[src/rtl/mac_pkg.sv]
// Shared width helpers and the saturation clamp for the streaming MAC engine.
package mac_pkg;

  // Widest accumulator the generic clamp can handle.
  localparam int MAX_W = 128;

  function automatic int clog2(input int n);
    int r;
    r = 0;
    for (int v = n - 1; v > 0; v = v >> 1) r = r + 1;
    return r;
  endfunction

  // Full-precision width of one lane product.
  function automatic int prod_w(input int a_w, input int b_w);
    return a_w + b_w;
  endfunction

  // Width that holds the sum of all lane products plus the carry-in bit.
  function automatic int sum_w(input int a_w, input int b_w, input int lanes);
    return prod_w(a_w, b_w) + clog2(lanes) + 1;
  endfunction

  // Replace an overflowed w-bit result with the bound in the overflow direction.
  // neg selects the negative bound for two's-complement overflow.
  function automatic logic [MAX_W-1:0] sat_clamp(input logic [MAX_W-1:0] raw,
                                                 input logic             ovf,
                                                 input logic             neg,
                                                 input logic             signd,
                                                 input int               w);
    logic [MAX_W-1:0] ones;
    ones = (MAX_W'(1) << w) - MAX_W'(1);
    if (!ovf) return raw;
    else if (!signd) return ones;
    else if (neg) return MAX_W'(1) << (w - 1);
    else return ones >> 1;
  endfunction

endpackage

[src/rtl/mac_lane_mul.sv]
// One registered A_W x B_W multiplier lane; the register only loads on enable.
module mac_lane_mul
  import mac_pkg::*;
#(
  parameter int A_W    = 16,
  parameter int B_W    = 16,
  parameter int SIGNED = 0
) (
  input  logic                       clk_i,
  input  logic                       en_i,
  input  logic [A_W-1:0]             a_i,
  input  logic [B_W-1:0]             b_i,
  output logic [prod_w(A_W,B_W)-1:0] p_o
);

  localparam int PW = prod_w(A_W, B_W);

  logic signed [PW-1:0] a_ext;
  logic signed [PW-1:0] b_ext;
  logic        [PW-1:0] prod_d;
  logic        [PW-1:0] prod_q;

  // Extend both operands to product width so the low PW bits are exact either way.
  always_comb begin
    if (SIGNED != 0) begin
      a_ext = {{B_W{a_i[A_W-1]}}, a_i};
      b_ext = {{A_W{b_i[B_W-1]}}, b_i};
    end else begin
      a_ext = {{B_W{1'b0}}, a_i};
      b_ext = {{A_W{1'b0}}, b_i};
    end
    prod_d = a_ext * b_ext;
  end

  // Product register (data only, no reset).
  always_ff @(posedge clk_i) begin
    if (en_i) prod_q <= prod_d;
  end

  assign p_o = prod_q;

endmodule

[src/rtl/mac_stream_acc.sv]
// Multi-lane streaming multiply-accumulate: one result per IN_LAST-delimited frame.
module mac_stream_acc
  import mac_pkg::*;
#(
  parameter int A_W    = 16,
  parameter int B_W    = 16,
  parameter int LANES  = 4,
  parameter int ACC_W  = 40,
  parameter int CNT_W  = 16,
  parameter int SIGNED = 0,
  parameter int SAT    = 1
) (
  input  logic                 CLK,
  input  logic                 RST_N,
  input  logic                 CE,
  input  logic                 CLR,
  input  logic                 IN_VALID,
  output logic                 IN_READY,
  input  logic                 IN_LAST,
  input  logic [LANES*A_W-1:0] A,
  input  logic [LANES*B_W-1:0] B,
  input  logic                 CARRYIN,
  output logic                 OUT_VALID,
  input  logic                 OUT_READY,
  output logic [ACC_W-1:0]     P_OUT,
  output logic                 OVF,
  output logic [CNT_W-1:0]     CNT_OUT
);

  localparam int PW    = prod_w(A_W, B_W);
  localparam int SUM_W = sum_w(A_W, B_W, LANES);

  logic stall, adv, accept;

  logic first_q;
  logic vld_p1_q, last_p1_q, first_p1_q, cin_p1_q;
  logic [PW-1:0] prod_p1 [LANES];

  logic [SUM_W-1:0] lane_sum;
  logic [ACC_W-1:0] sum_p2_d, sum_p2_q;
  logic vld_p2_q, last_p2_q, first_p2_q;

  logic             add_c, add_ovf;
  logic [ACC_W-1:0] add_raw;
  logic [MAX_W-1:0] sat_full;
  logic             unused_sat_hi;
  logic [ACC_W-1:0] acc_d, acc_q;
  logic             ovf_d, ovf_q;
  logic [CNT_W-1:0] cnt_d, cnt_q;
  logic             vld_p3_q, last_p3_q;

  logic             out_vld_q, ovf_out_q;
  logic [ACC_W-1:0] p_out_q;
  logic [CNT_W-1:0] cnt_out_q;

  // A held result blocks the whole pipeline; CE freezes everything.
  assign stall    = out_vld_q & ~OUT_READY;
  assign adv      = CE & ~stall;
  assign IN_READY = adv & ~CLR;
  assign accept   = IN_VALID & IN_READY;

  // ---- S1: lane products ----
  for (genvar g = 0; g < LANES; g++) begin : g_lane
    mac_lane_mul #(.A_W(A_W), .B_W(B_W), .SIGNED(SIGNED)) u_mul (
      .clk_i (CLK),
      .en_i  (accept),
      .a_i   (A[g*A_W +: A_W]),
      .b_i   (B[g*B_W +: B_W]),
      .p_o   (prod_p1[g])
    );
  end

  // S1 control: beat valid/last, frame-start flag and carry-in qualified by it.
  always_ff @(posedge CLK or negedge RST_N) begin
    if (!RST_N) begin
      first_q    <= 1'b1;
      vld_p1_q   <= 1'b0;
      last_p1_q  <= 1'b0;
      first_p1_q <= 1'b0;
      cin_p1_q   <= 1'b0;
    end else if (CLR) begin
      first_q    <= 1'b1;
      vld_p1_q   <= 1'b0;
      last_p1_q  <= 1'b0;
      first_p1_q <= 1'b0;
      cin_p1_q   <= 1'b0;
    end else if (adv) begin
      vld_p1_q   <= accept;
      last_p1_q  <= IN_LAST;
      first_p1_q <= first_q;
      cin_p1_q   <= CARRYIN & first_q;
      if (accept) first_q <= IN_LAST;
    end
  end

  // ---- S2: lane sum plus carry-in ----
  // Sum the extended products at full sum width, then extend to the accumulator.
  always_comb begin
    lane_sum = SUM_W'(cin_p1_q);
    for (int i = 0; i < LANES; i++) begin
      if (SIGNED != 0) lane_sum = lane_sum + {{(SUM_W-PW){prod_p1[i][PW-1]}}, prod_p1[i]};
      else             lane_sum = lane_sum + {{(SUM_W-PW){1'b0}}, prod_p1[i]};
    end
    if (SIGNED != 0) sum_p2_d = ACC_W'($signed(lane_sum));
    else             sum_p2_d = ACC_W'(lane_sum);
  end

  // S2 data register.
  always_ff @(posedge CLK) begin
    if (adv) sum_p2_q <= sum_p2_d;
  end

  // S2 control register.
  always_ff @(posedge CLK or negedge RST_N) begin
    if (!RST_N) begin
      vld_p2_q   <= 1'b0;
      last_p2_q  <= 1'b0;
      first_p2_q <= 1'b0;
    end else if (CLR) begin
      vld_p2_q   <= 1'b0;
      last_p2_q  <= 1'b0;
      first_p2_q <= 1'b0;
    end else if (adv) begin
      vld_p2_q   <= vld_p1_q;
      last_p2_q  <= last_p1_q;
      first_p2_q <= first_p1_q;
    end
  end

  // ---- S3: accumulate ----
  // Add with overflow detection; a saturated sum is held until the frame ends.
  always_comb begin
    {add_c, add_raw} = {1'b0, acc_q} + {1'b0, sum_p2_q};
    if (SIGNED != 0)
      add_ovf = (acc_q[ACC_W-1] == sum_p2_q[ACC_W-1]) && (add_raw[ACC_W-1] != acc_q[ACC_W-1]);
    else
      add_ovf = add_c;
    sat_full = sat_clamp(MAX_W'(add_raw), add_ovf, acc_q[ACC_W-1], (SIGNED != 0), ACC_W);
    acc_d = acc_q;
    ovf_d = ovf_q;
    cnt_d = cnt_q;
    if (vld_p2_q) begin
      if (first_p2_q) begin
        acc_d = sum_p2_q;
        ovf_d = 1'b0;
        cnt_d = CNT_W'(1);
      end else begin
        cnt_d = cnt_q + CNT_W'(1);
        ovf_d = ovf_q | add_ovf;
        if (SAT != 0) begin
          if (!ovf_q) acc_d = sat_full[ACC_W-1:0];
        end else begin
          acc_d = add_raw;
        end
      end
    end
  end

  // Upper bits of the generic clamp result are intentionally dropped.
  assign unused_sat_hi = ^sat_full[MAX_W-1:ACC_W];

  // Accumulator, sticky overflow and beat counter.
  always_ff @(posedge CLK or negedge RST_N) begin
    if (!RST_N) begin
      acc_q     <= '0;
      ovf_q     <= 1'b0;
      cnt_q     <= '0;
      vld_p3_q  <= 1'b0;
      last_p3_q <= 1'b0;
    end else if (CLR) begin
      acc_q     <= '0;
      ovf_q     <= 1'b0;
      cnt_q     <= '0;
      vld_p3_q  <= 1'b0;
      last_p3_q <= 1'b0;
    end else if (adv) begin
      acc_q     <= acc_d;
      ovf_q     <= ovf_d;
      cnt_q     <= cnt_d;
      vld_p3_q  <= vld_p2_q;
      last_p3_q <= last_p2_q;
    end
  end

  // ---- Output register ----
  // Frame close loads the result; otherwise an unstalled cycle means it was popped.
  always_ff @(posedge CLK or negedge RST_N) begin
    if (!RST_N) begin
      out_vld_q <= 1'b0;
      p_out_q   <= '0;
      ovf_out_q <= 1'b0;
      cnt_out_q <= '0;
    end else if (CLR) begin
      out_vld_q <= 1'b0;
      p_out_q   <= '0;
      ovf_out_q <= 1'b0;
      cnt_out_q <= '0;
    end else if (adv) begin
      if (vld_p3_q && last_p3_q) begin
        out_vld_q <= 1'b1;
        p_out_q   <= acc_q;
        ovf_out_q <= ovf_q;
        cnt_out_q <= cnt_q;
      end else begin
        out_vld_q <= 1'b0;
      end
    end
  end

  assign OUT_VALID = out_vld_q;
  assign P_OUT     = p_out_q;
  assign OVF       = ovf_out_q;
  assign CNT_OUT   = cnt_out_q;

endmodule

[config.mk]
export PLATFORM = ihp-sg13g2
export DESIGN_NAME = mac_stream_acc
export DESIGN_NICKNAME = d
export VERILOG_FILES = /design/src/rtl/mac_pkg.sv /design/src/rtl/mac_lane_mul.sv /design/src/rtl/mac_stream_acc.sv
export SDC_FILE = /design/constraint.sdc
export NUM_CORES = 2
export LEC_CHECK = 0
export ABC_AREA = 0
export BUFFER_PORTS_ARGS = -buffer_cell sg13g2_buf_2
export CORE_UTILIZATION = 50
export DETAILED_ROUTE_END_ITERATION = 6
export PLACE_DENSITY = 0.79
export SYNTH_ARGS = -nofsm -noshare
export SYNTH_HDL_FRONTEND = slang
export SYNTH_SLANG_ARGS = --single-unit
[constraint.sdc]
create_clock -name CLK -period 5 [get_ports CLK]
set_input_delay 0.75 -clock CLK [delete_from_list [all_inputs] [get_ports CLK]]
set_output_delay 0.75 -clock CLK [all_outputs]
set_load 0.03 [all_outputs]
==> Implementation_results.wiki <==
{| class="wikitable"
! Metric !! Value
|-
| Avg WL per Cell || 22.7 um
|-
| Global route hottest layer || Metal2
|-
| Die W || 504 um
|-
| Simple-gate portion of the synthesized area || 0.302
|-
| Initial Util || 0.505
|-
| CP Class || in2reg
|-
| Worst EP arrival || 5.03 ns
|-
| Pin count of the biggest net entering global routing || 9
|-
| H-tree levels || 3
|-
| Complex-gate fraction of the synthesized area || 0.194
|-
| Synth Register Bits || 287
|-
| Number of max-fanout violations in the final report || 0
|-
| Half-perimeter wire length of the detailed placement result || 195000 um
|-
| Number of global-route vias before repair || 58.7k
|-
| Final non-filler cell area || 115000 um2
|-
| Count of input and output buffers || 194
|-
| Number of synthesis warnings || 1
|-
| Portion of the post-synthesis area used by sequential elements || 0.128
|-
| Maximum fanout count along the critical path || 7
|-
| Post-Syn Area per Cell || 10.9 um2
|-
| Leakage || 6990 nW
|-
| Global-route wire length before repair || 364000 um
|-
| Die Area || 254000 um2
|-
| Total Neg Setup Slack || 0 ns
|-
| Metal2 Resource Use GR || 0.284
|-
| Endpoint type of the worst setup path || flip-flop
|-
| CP max stage delay || 0.22 ns
|-
| Total number of vias || 64.6k
|-
| RePlAce Congestion || 0.490
|-
| Core box area || 218000 um2
|-
| Max Cap Viol || 0
|-
| TAP cells || 0
|-
| Startpoint type of the worst setup path || primary input
|-
| Final design utilization || 0.526
|-
| Final setup violation count || 0
|-
| Slew headroom || 0.715
|-
| Number of antenna-violating nets in the routed design || 0
|-
| Worst slew pin tran || 0.715 ns
|-
| Number of cell rows || 123
|-
| Most used DFF post-synth || dfrbpq_1
|-
| Number of cells produced by synthesis || 10.1k
|-
| Status || finished, final reports clean
|-
| Number of buffers on the longest clock path || 3
|-
| Proportion of layout cells with a drive suffix above 1 || 0.0525
|-
| Grt Metal3 use || 0.169
|-
| Area after detailed placement || 109000 um2
|-
| Height of the die || 504 um
|-
| Number of distinct library cell variants in the gate-level netlist after synthesis || 34
|-
| CTS Root Buffer Type || buf_16
|-
| Clock insertion delay at the later pin of the skew report || 0.28 ns
|-
| All-Layer GR Usage || 0.112
|-
| Maximum clock frequency || 0.204 GHz
|-
| Final period utilization || 0.978
|-
| Area used by sequential logic in the layout || 14100 um2
|-
| Worst setup slack after layout || 0.109 ns
|-
| Largest family of logic cells by synthesized area || simple AND/OR/NAND/NOR gates
|-
| RSZ-0062 raised after global routing || true
|-
| Layout-stage area growth over the synthesis result || 4.27%
|-
| Mux share of post-synthesis cell area || 0.00710
|-
| Area share of xor/xnor cells in the synthesized design || 0.260
|-
| Drt pass-1 iters || 6
|-
| Initial antenna violation count || 0
|-
| Number of slew-limit violations in the final report || 0
|-
| Area of the multi-input gates || 84500 um2
|-
| Worst setup slack after placement || -0.200 ns
|-
| Final Hold Viols || 0
|-
| Leftover overflow at the end of global routing || 0
|-
| Critical path data required time || 5.14 ns
|-
| Highest ir drop seen on vdd || 0.0342 V
|-
| Fraction of Metal4 tracks used by global routing || 0.00748
|-
| Fill cells || 13.0k
|-
| Class of the tightest hold or removal check || reg2reg
|-
| Routed wire length || 236000 um
|-
| Number of CTS-inserted buffers || 45
|-
| Post-Route Skew || 0.0187 ns
|-
| Area of the mapped netlist || 110000 um2
|-
| Total placed cells including tap cells || 10.1k
|-
| Hold slack final || 0.295 ns
|-
| Initial DRC Count || 4522
|-
| Antenna cells || 0
|-
| Via density per instance || 6.21
|-
| Clock tree from TritonCTS || done
|-
| Crit path top cell by count || xnor2_1
|-
| Number of nets at the end of the flow || 10.5k
|-
| Final total power || 31.8 mW
|-
| Count of clock tree sinks || 287
|-
| Total power divided by cell area || 277 nW/um2
|-
| Clock transition at the registers of the reported paths || 0.02 ns
|-
| Cell with the largest stage delay on the worst path || xnor2_1
|-
| # IOs || 195
|-
| Post-route DRC || 0
|-
| Non-filler cells, final || 10.4k
|-
| Crit path time final || 4.89 ns
|}
## registers in the layout, indices dropped and copies added, names as in the netlist
register	count
P_OUT	40
first_q	1
CNT_OUT	16
ovf_q	1
cin_p1_q	1
cnt_q	16
last_p3_q	1
first_p1_q	1
sum_p2_q	34
last_p1_q	1
vld_p1_q	1
acc_q	40
vld_p2_q	1
last_p2_q	1
g_lane.u_mul.p_o	128
first_p2_q	1
vld_p3_q	1
OVF	1
OUT_VALID	1
## where the power goes
group | internal, mW | switching, mW
clock network | 1.43 | 0.729
logic | 10.4 | 14.5
registers | 4.09 | 0.628
total | 15.9 | 15.9
## worst paths after layout
| check | start | to | slack, ns | cells past startpoint |
|---|---|---|---|---|
| max | B[3] | g_lane[0].u_mul.p_o[30] | 0.11 | 32 |
| min | sum_p2_q[10] | sum_p2_q[10] | 0.29 | 2 |
| max reg2reg | g_lane[0].u_mul.p_o[0] | sum_p2_q[32] | 0.26 | 31 |
| min reg2reg | sum_p2_q[10] | sum_p2_q[10] | 0.29 | 2 |
| max in group asynchronous | RST_N | acc_q[21] | 3.09 | 6 |
| min in group asynchronous | RST_N | CNT_OUT[1] | 0.69 | 1 |
## critical path, delay by kind of cell
kind	cells	cell delay, ns
AOI/OAI and AO/OA	9	1.33
xor gates and xnor gates	8	1.28
buffers and inverters	4	0.42
and+or+nand+nor	11	1.23
## logic make-up after synthesis
group                     count (synthesis)
DFF                                     287
other                                     1
xor gates and xnor gates               1973
muxes                                    43
and+or+nand+nor                        4092
AOI/OAI and AO/OA                      2172
buffers and inverters                  1562
## what timing repair did
item	4_1_cts	5_1_grt
setup buffers	3	250
cloned	0	0
hold endpoints to repair	0	0
setup endpoints to repair	15	68
gates resized for setup	0	259
pin swaps	2	359
hold buffers	0	0
## Yosys cell counts, types with 3 or more instances
cell type / instances / area [um2]
buf_8: 23 / 543
nor4_1: 16 / 174
a22oi_1: 194 / 2100
nor3_1: 116 / 1050
dfrbpq_1: 287 / 14100
xnor2_1: 1502 / 21800
and3_1: 38 / 483
xor2_1: 471 / 6840
and4_1: 10 / 145
nor2_1: 738 / 5360
and2_1: 365 / 3310
nor2b_1: 157 / 1420
or4_1: 7 / 102
buf_1: 923 / 6700
nand4_1: 82 / 893
nor3_2: 3 / 49.0
nand2b_1: 210 / 1910
buf_2: 160 / 1450
nand2_1: 1781 / 12900
nand3_1: 183 / 1660
mux2_1: 43 / 780
or2_1: 323 / 2930
a221oi_1: 110 / 1600
nand3b_1: 31 / 394
a21o_1: 175 / 2220
or3_1: 27 / 343
buf_4: 87 / 1260
o21ai_1: 1139 / 10300
inv_1: 369 / 2010
a21oi_1: 554 / 5030
## area by class of cell
class | instances | share of cell area
inverter | 369 | 0.0176
clock buffer | 49 | 0.0194
sequential | 287 | 0.123
multi-input combinational | 8280 | 0.737
clock inverter | 1 | 0.0000475
tie | 162 | 0.0103
timing repair buffer | 1252 | 0.0935
## per-layer routing
metal / vias up / wire, um
Metal1: 32900 / -
Metal2: 28700 / 122000
Metal3: 2921 / 95600
Metal4: 39 / 17600
Metal5: - / 304
## placed cells by master, fill, tap and decap left out, types with 208 or more instances in the layout
cell         n
a21oi_1    524
and2_1     363
buf_1      879
buf_2      295
dfrbpq_1   287
inv_1      367
nand2_1   1735
nand2b_1   208
nor2_1     729
o21ai_1   1139
or2_1      323
xnor2_1   1502
xor2_1     471
Note: power is estimated with default switching activity, not from simulation.
